===== src/rtl/uart_rx.sv =====
// rtl/uart_rx.sv - 8N1 UART receiver with mid-bit oversampling, frame-error flag and break handling
module uart_rx #(
  parameter int CLKS_PER_BIT = 16
) (
  input  logic       clk,
  input  logic       reset,
  input  logic       rx,
  output logic [7:0] data_out,
  output logic       data_valid,
  output logic       frame_err,
  output logic       rx_busy
);

  localparam int CW = (CLKS_PER_BIT > 1) ? $clog2(CLKS_PER_BIT) : 1;
  localparam logic [CW-1:0] HALF_LAST = CW'(CLKS_PER_BIT / 2 - 1);
  localparam logic [CW-1:0] BIT_LAST  = CW'(CLKS_PER_BIT - 1);

  typedef enum logic [2:0] {
    S_IDLE,
    S_START,
    S_DATA,
    S_STOP,
    S_WAIT_HIGH
  } state_t;

  state_t          state_q;
  logic            rx_meta_q;
  logic            rx_s_q;
  logic [CW-1:0]   cnt_q;
  logic [2:0]      bit_idx_q;
  logic [7:0]      shift_q;
  logic [7:0]      shift_d;
  logic [7:0]      data_q;
  logic            valid_q;
  logic            err_q;
  logic            busy_q;

  // Line idles high, so the synchronizer resets to 1 to avoid a false start.
  always_ff @(posedge clk) begin
    if (reset) begin
      rx_meta_q <= 1'b1;
      rx_s_q    <= 1'b1;
    end else begin
      rx_meta_q <= rx;
      rx_s_q    <= rx_meta_q;
    end
  end

  assign shift_d = {rx_s_q, shift_q[7:1]};

  always_ff @(posedge clk) begin
    if (reset) begin
      state_q   <= S_IDLE;
      cnt_q     <= '0;
      bit_idx_q <= 3'd0;
      shift_q   <= 8'h00;
      data_q    <= 8'h00;
      valid_q   <= 1'b0;
      err_q     <= 1'b0;
      busy_q    <= 1'b0;
    end else begin
      valid_q <= 1'b0;
      err_q   <= 1'b0;
      cnt_q   <= cnt_q + 1'b1;
      case (state_q)
        S_IDLE: begin
          cnt_q <= '0;
          if (!rx_s_q) begin
            state_q <= S_START;
            busy_q  <= 1'b1;
          end
        end
        S_START: begin
          if (cnt_q == HALF_LAST) begin
            cnt_q     <= '0;
            bit_idx_q <= 3'd0;
            if (!rx_s_q) begin
              state_q <= S_DATA;
            end else begin
              state_q <= S_IDLE;
              busy_q  <= 1'b0;
            end
          end
        end
        S_DATA: begin
          if (cnt_q == BIT_LAST) begin
            cnt_q     <= '0;
            shift_q   <= shift_d;
            bit_idx_q <= bit_idx_q + 3'd1;
            if (bit_idx_q == 3'd7) state_q <= S_STOP;
          end
        end
        S_STOP: begin
          if (cnt_q == BIT_LAST) begin
            cnt_q <= '0;
            if (rx_s_q) begin
              data_q  <= shift_q;
              valid_q <= 1'b1;
              state_q <= S_IDLE;
              busy_q  <= 1'b0;
            end else begin
              err_q   <= 1'b1;
              state_q <= S_WAIT_HIGH;
            end
          end
        end
        S_WAIT_HIGH: begin
          // A held-low line (break) parks here so it reports only one error.
          cnt_q <= '0;
          if (rx_s_q) begin
            state_q <= S_IDLE;
            busy_q  <= 1'b0;
          end
        end
        default: begin
          cnt_q   <= '0;
          state_q <= S_IDLE;
          busy_q  <= 1'b0;
        end
      endcase
    end
  end

  assign data_out   = data_q;
  assign data_valid = valid_q;
  assign frame_err  = err_q;
  assign rx_busy    = busy_q;

endmodule


===== config.mk =====
export PLATFORM = ihp-sg13g2
export DESIGN_NAME = uart_rx
export DESIGN_NICKNAME = d
export VERILOG_FILES = /design/src/rtl/uart_rx.sv
export SDC_FILE = /design/constraint.sdc
export NUM_CORES = 1
export LEC_CHECK = 0
export BUFFER_PORTS_ARGS = -buffer_cell sg13g2_buf_2
export CORE_MARGIN = 22
export CORE_UTILIZATION = 40
export CTS_CLUSTER_DIAMETER = 200
export DETAILED_ROUTE_END_ITERATION = 12
export PLACE_DENSITY = 0.55
export SLEW_MARGIN = 20
export SYNTH_ARGS = -nofsm -noshare
export SYNTH_HDL_FRONTEND = slang
export SYNTH_SLANG_ARGS = --single-unit

===== constraint.sdc =====
create_clock -name clk -period 2.1 [get_ports clk]
set_clock_uncertainty 0.15 [all_clocks]
set_input_delay 0.105 -clock clk [delete_from_list [all_inputs] [get_ports clk]]
set_output_delay 0.105 -clock clk [all_outputs]
set_load 0.02 [all_outputs]

==> results.md, run 1 <==
- Worst Tran Pin Value: around 0.26 ns
- Largest net degree at the start of global routing: 9
- I/O pin total: 14
- Setup repair after global routing missed its margin: false
- Share of the synthesized area in the top cell type: 0.5425
- Startpoint type of the worst setup path: flop
- Distinct cell type count of the synthesized netlist: 29
- Layout overhead on the synthesized area: 17.89%
- Reg power frac: 0.695
- Largest family of logic cells by synthesized area: simple AND/OR/NAND/NOR gates
- Avg Cell Area, Syn: 17.07 sq um
- Die Wd: 127.7 um
- Total standard cell area after synthesis: ~0.0028 sq mm
- Sequential share of the synthesized area: 0.5425
- Clock latency at the later pin of the worst-skew pair: 0.22 ns
- Register bit total from synthesis: 31
- Synthesized instance count: 164
- H-Tree Depth: 3
- HP Class: reg2reg
- Portion of netlist area occupied by mux cells: 0.01944
- CTS tree: built
- Fraction of final layout cells sized beyond drive strength 1: 0.1855
- Complex-gate fraction of the synthesized area: 0.1173
- Core area: 0.006630 sq mm
- Power spent charging and discharging nets: 0.0001805 W
- Run status: complete, no violations
- Startpoint of the most critical setup path: cnt_q[0]$_SDFF_PP0_
- Wire length of the first global-routing pass: 7387 um
- Total instance count after detailed placement: 208
- Xor and xnor fraction of the mapped netlist area: 0.02074
- Worst path arrival time: 1.45 ns
- Amount of wire on Metal4 after detailed routing: 23 um
- DR WL Metal3: 2251 um
- Switching fraction of total power: 0.1544
- Static leakage: 213.7 nW
- Cell type of the slowest stage on the worst timing path: and2_1
- Dominant cells by area after synthesis: dfrbpq_1, nand2_1, a21oi_1, a21oi_2, nand2_2
- Initial standard-cell utilization of the core: 0.4223
- Number of antenna violations at the first check in global routing: 0
- Port Buf Inserts: 13
- Metal2 WL: 2254 um
- Number of routed nets with antenna violations: 0
- Crit Path Class: reg2reg
- Kind of cell adding the most delay to the critical path: simple AND/OR/NAND/NOR gates
- Pwr dens: 354.3 mW/mm^2
- Net count of the finished layout: 225
- R2R Path Start: cnt_q[0]$_SDFF_PP0_
- Power share of the clock group: 0.249
- Height of the die: around 130 um
- Hold path start: rx_meta_q$_SDFF_PP1_
- Reported max-cap violation count: 0
- Routed WL: 4529 um
- Root buffer cell: buf_4
- Routability congestion estimate from global placement: ~0.49
- Max rail drop VDD: 2.901 mV
- Post-CTS setup buffer count: 0
- Internal power: 0.0009887 W
- Number of global-route vias before repair: 1277
- DRC viols: 0
- # Taps: 0
- Placed instance area: 0.003115 sq mm
- Sinks on Clock Net: 31
- Simple-Gate Fraction of Synth Area: 0.2573
- Crit Path Max Fanout: 8
- Max clock buf depth: 2
- Core Util, Final: 0.4978
- First drt pass iteration count: 3
- Worst Path Required: 2.05 ns
- # diodes: 0
- DIE AREA: roughly 0.016 sq mm
- Commonest non-fill, non-tap cells in the layout: nand2_1, dfrbpq_1, tiehi
- Total track usage: 0.04252
- Setup TNS Final: 0 ns
- Count of buffer and inverter cells on the critical path: 0
- Worst path cell trace: nand3_1, nor4_2, and2_1, nand2_2, a21oi_2
- Part of the cycle the worst path needs: 0.7179
- Number of hold violations in the final report: 0
- Via count: about 1.2k
- Number of max-fanout violations in the final report: 0
- Slowest cell delay on critical path: 0.29 ns
- Total congestion overflow after global routing: 0
- Slew Limit Headroom: 0.8971
- Design Area, Final: 0.003300 sq mm
- Maximum achievable frequency: 0.6633 GHz
- Clock transition time at the flip-flop clock pins of the worst setup and hold paths: ~0.040 ns
- Final routed wire length divided by cell count: between 20 and 25 um
- Post-Layout Cell Count: between 200 and 250
- Final Critical Period: 1.508 ns
- Library cell occupying the most area in the post-synthesis netlist: dfrbpq_1
- Number of warning messages in the yosys log: 1
- Critical path capture point type: flop
- Sum of net half-perimeters after detailed placement: 3442 um
- Clock buffers created by TritonCTS: 9
- Num rows: 21
- Setup-failing EPs final: 0
- Vias per cell: 5.403
- Max Slew Vio Count: 0
- Portion of total power attributed to combinational logic: 0.055
- Number of DRC markers in iteration 0: 51
## synthesized netlist by cell type
cell type,count
a221oi_1,2
nor2_1,13
nor4_2,1
nor3_1,5
nor4_1,1
buf_2,2
xor2_1,2
buf_4,1
a21oi_1,15
nand2_1,31
buf_8,1
or2_1,4
tiehi,1
and4_1,1
nand3_1,4
a22oi_1,1
dfrbpq_1,31
a21oi_2,8
mux2_1,3
nand4_1,2
inv_1,5
and3_1,3
nand2_2,10
nand2b_1,4
and2_1,2
nand3b_1,1
buf_1,4
xnor2_1,2
o21ai_1,4
## layout make-up
class / count / area, sq um
clock buffers: 9 / 130.6
clock inverters: 1 / 5.443
fillers: 411 / 3329
inverters: 5 / 27.22
multi-input cells: 119 / 1161
flip-flops and latches: 31 / 1519
tie cells: 31 / 225.0
repair buffers: 25 / 232.2
## power groups by stage
stage,clock network (W),logic [W],registers [W]
6_report,0.000292,0.0000647,0.000813
5_1_grt,0.000325,0.0000722,0.000814
4_1_cts,0.000304,0.0000635,0.000813
3_5_place_dp,0,0.0000599,0.000822
3_3_place_gp,0,0.0000589,0.000821
2_1_floorplan,0,0.0000513,0.000819
## path summary, 6_finish.rpt
kind | end | depth (start not counted) | slack (ns)
max | data_out[6]$_SDFFE_PP0P_ | 5 | 0.59
min | rx_s_q$_SDFF_PP1_ | 1 | 0.14
max reg2reg | data_out[6]$_SDFFE_PP0P_ | 5 | 0.59
min reg2reg | rx_s_q$_SDFF_PP1_ | 1 | 0.14
## metal layers
| layer | part of all wire | up-vias | GRT usage |
|---|---|---|---|
| Metal1 | - | 654 | - |
| Metal3 | 0.50 | 4 | 0.07392 |
| Metal4 | 0.0051 | 0 | 0 |
| Metal5 | 0 | - | 0 |
| Metal2 | 0.50 | 536 | 0.09906 |
## kinds of logic after synthesis
family,count (synthesis)
compound gates,30
xor+xnor,4
buf+inv,13
flops,31
mux,3
other cells,1
simple gates,82
## worst register-to-register path, stage by stage, from the launching register on
cell and delay [ns]:
dfrbpq_1 0.24, nand3_1 0.27, nor4_2 0.27, and2_1 0.29, nand2_2 0.10, a21oi_2 0.06
## registers in the layout, indices dropped and copies added (netlist names)
name,count
shift_q,8
state_q,3
rx_s_q,1
rx_busy,1
cnt_q,4
data_valid,1
rx_meta_q,1
bit_idx_q,3
data_out,8
frame_err,1
## through the flow
stage	power, W	worst slack (ns)	hold WS (ns)
2_1_floorplan	0.0008707	0.8647	0.06017
5_1_grt	0.001211	0.4787	0.1728
4_1_cts	0.001180	0.5813	0.1502
3_3_place_gp	0.0008800	0.6580	0.1262
6_report	0.001169	0.5925	0.1439
3_5_place_dp	0.0008818	0.6049	0.1219
## what timing repair did
item | 4_1_cts | 5_1_grt
gates resized for setup | 0 | 0
hold endpoints to repair | 5 | 0
hold buffers | 3 | 0
(Power assumes the default switching activity.)
==> inputs of run 2 (changes only) <==
==> constraint.sdc (replaced) <==
create_clock -name clk -period 1.6 [get_ports clk]
set_clock_uncertainty 0.15 [all_clocks]
set_input_delay 0.08 -clock clk [delete_from_list [all_inputs] [get_ports clk]]
set_output_delay 0.08 -clock clk [all_outputs]
set_load 0.02 [all_outputs]
==> results.md, run 2 (synthesis results as in run 1) <==
- Run status: complete, no violations (unchanged)
- # Taps: 0 (unchanged)
- Routed WL: 4421 um (was 4529 um)
- Number of DRC markers in iteration 0: 59 (was 51)
- Reported max-cap violation count: 0 (unchanged)
- Number of max-fanout violations in the final report: 0 (unchanged)
- Initial standard-cell utilization of the core: 0.4223 (unchanged)
- Maximum achievable frequency: 0.7212 GHz (was 0.6633 GHz)
- Wire length of the first global-routing pass: 7394 um (was 7387 um)
- Die Wd: 127.7 um (unchanged)
- Net count of the finished layout: 226 (was 225)
- Worst Tran Pin Value: 0.2560 ns (was 0.2580 ns)
- Part of the cycle the worst path needs: 0.8666 (was 0.7179)
- DRC viols: 0 (unchanged)
- First drt pass iteration count: 4 (was 3)
- Root buffer cell: buf_4 (unchanged)
- Power spent charging and discharging nets: 0.0002410 W (was 0.0001805 W)
- Crit Path Class: reg2reg (unchanged)
- Hold path start: rx_meta_q$_SDFF_PP1_ (unchanged)
- Amount of wire on Metal4 after detailed routing: 74 um (was 23 um)
- Worst path arrival time: 1.33 ns (was 1.45 ns)
- Setup repair after global routing missed its margin: false (unchanged)
- Internal power: 0.001298 W (was 0.0009887 W)
- Total congestion overflow after global routing: 0 (unchanged)
- Depth of the worst hold-timing path: 1 (unchanged)
- Switching fraction of total power: 0.1566 (was 0.1544)
- Final Critical Period: 1.387 ns (was 1.508 ns)
- Commonest non-fill, non-tap cells in the layout: nand2_1, dfrbpq_1, tiehi (unchanged)
- Power share of the clock group: 0.252 (was 0.249)
- Number of antenna violations at the first check in global routing: 0 (unchanged)
- Number of routed nets with antenna violations: 0 (unchanged)
- R2R Path Start: cnt_q[0]$_SDFF_PP0_ (unchanged)
- Pwr dens: 465.2 mW/mm^2 (was 354.3 mW/mm^2)
- Fraction of final layout cells sized beyond drive strength 1: 0.1847 (was 0.1855)
- Sinks on Clock Net: 31 (unchanged)
- Slew Limit Headroom: 0.8979 (was 0.8971)
- Core area: 0.006630 sq mm (unchanged)
- Clock transition time at the flip-flop clock pins of the worst setup and hold paths: 0.04 ns (about the same)
- Number of hold violations in the final report: 0 (unchanged)
- Largest net degree at the start of global routing: 9 (unchanged)
- Clock latency at the later pin of the worst-skew pair: 0.22 ns (about the same)
- HP Class: reg2reg (unchanged)
- Portion of total power attributed to combinational logic: 0.054 (was 0.055)
- Design Area, Final: 0.003308 sq mm (was 0.003300 sq mm)
- Height of the die: 127.7 um (unchanged)
- Metal2 WL: 2266 um (was 2254 um)
- Post-Layout Cell Count: 222 (was 221)
- Worst Hold End: rx_s_q$_SDFF_PP1_ (unchanged)
- Max rail drop VDD: 3.186 mV (was 2.901 mV)
- Critical path capture point type: flop (unchanged)
- DR WL Metal3: 2080 um (was 2251 um)
- Layout overhead on the synthesized area: 18.15% (was 17.89%)
- Endpoint of the worst-slack reg-to-reg timing path: data_out[2]$_SDFFE_PP0P_ (was data_out[6]$_SDFFE_PP0P_)
- Port Buf Inserts: 13 (unchanged)
- Number of gates given a new drive strength after cts: 0 (unchanged)
- Setup-failing EPs final: 0 (unchanged)
- Static leakage: 217.3 nW (was 213.7 nW)
- Max clock buf depth: 2 (unchanged)
- Setup TNS Final: 0 ns (unchanged)
- Reg power frac: 0.694 (was 0.695)
- Startpoint type of the worst setup path: flop (unchanged)
- DIE AREA: 0.01630 sq mm (unchanged)
- Total track usage: 0.04258 (was 0.04252)
- Placed instance area: 0.003123 sq mm (was 0.003115 sq mm)
- Routability congestion estimate from global placement: 0.4831 (was 0.4941)
- Number of global-route vias before repair: 1255 (was 1277)
- Sum of net half-perimeters after detailed placement: 3373 um (was 3442 um)
- Fill cell instance count of the final layout: 404 (was 411)
- # diodes: 0 (unchanged)
- Vias per cell: 5.401 (was 5.403)
- I/O pin total: 14 (unchanged)
- Worst Path Required: 1.54 ns (was 2.05 ns)
- Number of cells on the worst reg-to-reg path: 5 (unchanged)
- Total instance count after detailed placement: 209 (was 208)
- Max Slew Vio Count: 0 (unchanged)
- Clock buffers created by TritonCTS: 9 (unchanged)
- Crit Path Max Fanout: 8 (unchanged)
- H-Tree Depth: 3 (unchanged)
- Final routed wire length divided by cell count: 19.91 um (was 20.49 um)
- Flop-to-flop setup slack: 0.21 ns (was 0.59 ns)
- Num rows: 21 (unchanged)
- CTS tree: built (unchanged)
- Via count: 1199 (was 1194)
==> run 2: worst max path at each step <==
stage | slack (ns) | depth (start not counted) | to | from
3_3_place_gp | 0.25 | 5 | data_out[2]$_SDFFE_PP0P_ | cnt_q[0]$_SDFF_PP0_
6_report | 0.21 | 5 | data_out[2]$_SDFFE_PP0P_ | cnt_q[0]$_SDFF_PP0_
2_1_floorplan | 0.36 | 6 | data_out[2]$_SDFFE_PP0P_ | cnt_q[0]$_SDFF_PP0_
5_1_grt | 0.11 | 7 | shift_q[3]$_SDFFE_PP0P_ | state_q[0]$_SDFFE_PP0P_
3_5_place_dp | 0.22 | 5 | data_out[2]$_SDFFE_PP0P_ | cnt_q[0]$_SDFF_PP0_
4_1_cts | 0.21 | 5 | data_out[2]$_SDFFE_PP0P_ | cnt_q[0]$_SDFF_PP0_
==> run 2: power groups by stage <==
stage	Clock, W	Sequential [W]	Combinational (W)
global route	0.000433	0.00107	0.0000966
finish	0.000387	0.00107	0.0000835
detailed placement	0	0.00108	0.0000785
global placement	0	0.00108	0.0000772
CTS	0.000403	0.00107	0.0000829
floorplan	0	0.00108	0.0000673
==> run 2: final cells by class <==
cell class / instances / area [sq um] / share of cell area
timing repair buffer: 26 / 239.5 / 0.07241
multi-input combinational: 119 / 1161 / 0.3511
sequential: 31 / 1519 / 0.4591
tie: 31 / 225.0 / 0.06802
clock buffer: 9 / 130.6 / 0.03950
clock inverter: 1 / 5.443 / 0.001646
inverter: 5 / 27.22 / 0.008228
==> run 2: layer usage <==
metal	share of wire	vias to the layer above	global-route usage
Metal1	-	657	-
Metal4	0.017	0	0
Metal2	0.51	525	0.1038
Metal5	0	-	0
Metal3	0.47	17	0.07059
==> run 2: through the flow <==
step | util | hold WS [ns] | setup WS (ns) | total power [W]
detailed placement | 0.4710 | 0.09730 | 0.2210 | 0.001158
floorplan | - | 0.03517 | 0.3647 | 0.001143
finish | 0.4989 | 0.1383 | 0.2134 | 0.001539
global route | 0.4989 | 0.1475 | 0.1103 | 0.001598
CTS | 0.4989 | 0.1398 | 0.2073 | 0.001554
global placement | 0.4710 | 0.09996 | 0.2542 | 0.001156
==> run 2: worst max-delay path, cell delays in order, from the launching register on <==
cell      delay, ns
dfrbpq_1       0.23
nand3_1        0.14
nor4_2         0.25
and2_1         0.32
nand2_2        0.10
a21oi_2        0.07
==> run 2: what timing repair did <==
action	CTS	global route
setup buffers	0	0
hold buffers	3	0
hold endpoints to repair	6	0
==> inputs of run 3 (changes only) <==
--- a/config.mk
+++ b/config.mk
@@ -5,12 +5,12 @@
 export SDC_FILE = /design/constraint.sdc
 export NUM_CORES = 1
 export LEC_CHECK = 0
-export BUFFER_PORTS_ARGS = -buffer_cell sg13g2_buf_2
 export CORE_MARGIN = 22
 export CORE_UTILIZATION = 40
 export CTS_CLUSTER_DIAMETER = 200
 export DETAILED_ROUTE_END_ITERATION = 12
-export PLACE_DENSITY = 0.55
+export DONT_BUFFER_PORTS = 1
+export PLACE_DENSITY = 0.52
 export SLEW_MARGIN = 20
 export SYNTH_ARGS = -nofsm -noshare
 export SYNTH_HDL_FRONTEND = slang
==> results.md, run 3 (synthesis results as in run 1) <==
- Run status: complete, no violations (unchanged)
- Core Util, Final: 0.4797 (was 0.4989)
- Worst Path Required: 1.54 ns (about the same)
- Startpoint type of the worst setup path: flop (unchanged)
- Crit Path Max Fanout: 7 (was 8)
- Fill cell instance count of the final layout: 391 (was 404)
- Fraction of final layout cells sized beyond drive strength 1: 0.1340 (was 0.1847)
- Worst path arrival time: 1.32 ns (was 1.33 ns)
- Clock transition time at the flip-flop clock pins of the worst setup and hold paths: 0.04 ns (about the same)
- Die Wd: 127.7 um (unchanged)
- DRC viols: 0 (unchanged)
- Net count of the finished layout: 213 (was 226)
- Design Area, Final: 0.003181 sq mm (was 0.003308 sq mm)
- CTS tree: built (unchanged)
- Number of routed nets with antenna violations: 0 (unchanged)
- Commonest non-fill, non-tap cells in the layout: nand2_1, dfrbpq_1, tiehi (unchanged)
- Setup ws final: 0.2227 ns (was 0.2134 ns)
- Port Buf Inserts: 0 (was 13)
- Area taken by flip-flops and latches: 0.001519 sq mm (unchanged)
- DIE AREA: 0.01630 sq mm (unchanged)
- Layout overhead on the synthesized area: 13.61% (was 18.15%)
- Final routed wire length divided by cell count: 20.99 um (was 19.91 um)
- Pwr dens: 482.5 mW/mm^2 (was 465.2 mW/mm^2)
- Number of cells on the worst reg-to-reg path: 7 (was 5)
- Core area: 0.006630 sq mm (unchanged)
- Final Critical Period: 1.377 ns (was 1.387 ns)
- Worst Tran Pin Value: 0.2502 ns (was 0.2560 ns)
- Endpoint of the worst-slack reg-to-reg timing path: shift_q[3]$_SDFFE_PP0P_ (was data_out[2]$_SDFFE_PP0P_)
- Setup repair after global routing missed its margin: false (unchanged)
- Sum of net half-perimeters after detailed placement: 3152 um (was 3373 um)
- Wire length of the first global-routing pass: 7027 um (was 7394 um)
- Vias per cell: 5.507 (was 5.401)
- Max clock buf depth: 2 (unchanged)
- Via count: 1151 (was 1199)
- R2R Path Start: state_q[0]$_SDFFE_PP0P_ (was cnt_q[0]$_SDFF_PP0_)
- Initial standard-cell utilization of the core: 0.4223 (unchanged)
- Critical path capture point type: flop (unchanged)
- Sinks on Clock Net: 31 (unchanged)
- Num rows: 21 (unchanged)
- Crit Path Class: reg2reg (unchanged)
- Reported max-cap violation count: 0 (unchanged)
- First drt pass iteration count: 4 (unchanged)
- Max Slew Vio Count: 0 (unchanged)
- I/O pin total: 14 (unchanged)
- Height of the die: 127.7 um (unchanged)
- Maximum achievable frequency: 0.7261 GHz (was 0.7212 GHz)
- Max rail drop VDD: 3.955 mV (was 3.186 mV)
- Number of DRC markers in iteration 0: 93 (was 59)
- Number of global-route vias before repair: 1213 (was 1255)
- Metal2 WL: 2158 um (was 2266 um)
- Routability congestion estimate from global placement: 0.4753 (was 0.4831)
- Largest net degree at the start of global routing: 28 (was 9)
- Total track usage: 0.04074 (was 0.04258)
- Amount of wire on Metal4 after detailed routing: 141 um (was 74 um)
- HP Class: reg2reg (unchanged)
- Total power consumption of the routed design: 0.001535 W (was 0.001539 W)
- Number of max-fanout violations in the final report: 0 (unchanged)
- Slew Limit Headroom: 0.9002 (was 0.8979)
- Root buffer cell: buf_4 (unchanged)
- Static leakage: 224.7 nW (was 217.3 nW)
- Part of the cycle the worst path needs: 0.8608 (was 0.8666)
- Total congestion overflow after global routing: 0 (unchanged)
- Clock buffers created by TritonCTS: 9 (unchanged)
- Routed WL: 4386 um (was 4421 um)
- # diodes: 0 (unchanged)
- Number of hold violations in the final report: 0 (unchanged)
- Setup-failing EPs final: 0 (unchanged)
- Setup slack at placement: 0.2433 ns (was 0.2210 ns)
- DR WL Metal3: 2086 um (was 2080 um)
- Termination of the worst setup path: shift_q[3]$_SDFFE_PP0P_ (was data_out[2]$_SDFFE_PP0P_)
- # Taps: 0 (unchanged)
- Setup TNS Final: 0 ns (unchanged)
- Startpoint of the most critical setup path: state_q[0]$_SDFFE_PP0P_ (was cnt_q[0]$_SDFF_PP0_)
- Flop-to-flop setup slack: 0.22 ns (was 0.21 ns)
- Placed instance area: 0.002983 sq mm (was 0.003123 sq mm)
- Multi-input gate area: 0.001161 sq mm (unchanged)
- H-Tree Depth: 3 (unchanged)
- Clock latency at the later pin of the worst-skew pair: 0.22 ns (about the same)
- Number of antenna violations at the first check in global routing: 0 (unchanged)
run 3: changes by cell type in the layout (fill, tap and decap cells not counted), sizes merged:
cell,change
dlygate4sd3,-1
buf,-12
run 3: worst min path at each step:
| stage | from | to | slack (ns) | cells after the start |
|---|---|---|---|---|
| 4_1_cts | rx_meta_q$_SDFF_PP1_ | rx_s_q$_SDFF_PP1_ | 0.15 | 1 |
| 6_report | rx_meta_q$_SDFF_PP1_ | rx_s_q$_SDFF_PP1_ | 0.14 | 1 |
| 5_1_grt | rx | rx_meta_q$_SDFF_PP1_ | 0.16 | 2 |
| 3_3_place_gp | reset | data_out[3]$_SDFFE_PP0P_ | -0.005 | 1 |
| 2_1_floorplan | rx | rx_meta_q$_SDFF_PP1_ | 0.04 | 1 |
| 3_5_place_dp | reset | data_out[3]$_SDFFE_PP0P_ | -0.004 | 1 |
run 3: final cells by class:
| cell class | instances | area share |
|---|---|---|
| timing repair buffer | 13 | 0.03537 |
| inverter | 5 | 0.008557 |
| tie | 31 | 0.07074 |
| sequential | 31 | 0.4775 |
| clock buffer | 9 | 0.04107 |
| multi-input combinational | 119 | 0.3651 |
| clock inverter | 1 | 0.001711 |
run 3: layer usage:
metal,part of all wire,GRT usage
Metal4,0.032,0
Metal5,0,0
Metal3,0.48,0.06837
Metal2,0.49,0.09818
run 3: repair_timing:
| action | CTS | global route |
|---|---|---|
| endpoints found under the hold margin | 31 | 0 |
| resized for setup | 0 | 0 |
| setup buffers | 0 | 0 |
| hold buffers | 2 | 0 |
run 3: per-stage QoR:
step / cells / hold slack (ns)
finish: 209 / 0.1405
global route: 209 / 0.1601
CTS: 205 / 0.1453
detailed placement: 193 / -0.004100
global placement: 193 / -0.004769
floorplan: 194 / 0.03517
run 3: critical path, cell delays in order (launching register included):
cell,delay (ns)
dfrbpq_1,0.24
buf_1,0.12
nor2_1,0.17
and2_1,0.19
nand2_2,0.14
buf_1,0.13
nand2_1,0.05
a21oi_1,0.06
run 3: report_power, final:
| part | internal, W | switching (W) |
|---|---|---|
| Clock | 0.000207 | 0.000179 |
| Sequential | 0.00106 | 0.0000121 |
| Combinational | 0.0000283 | 0.0000488 |
| Total | 0.00129 | 0.000240 |
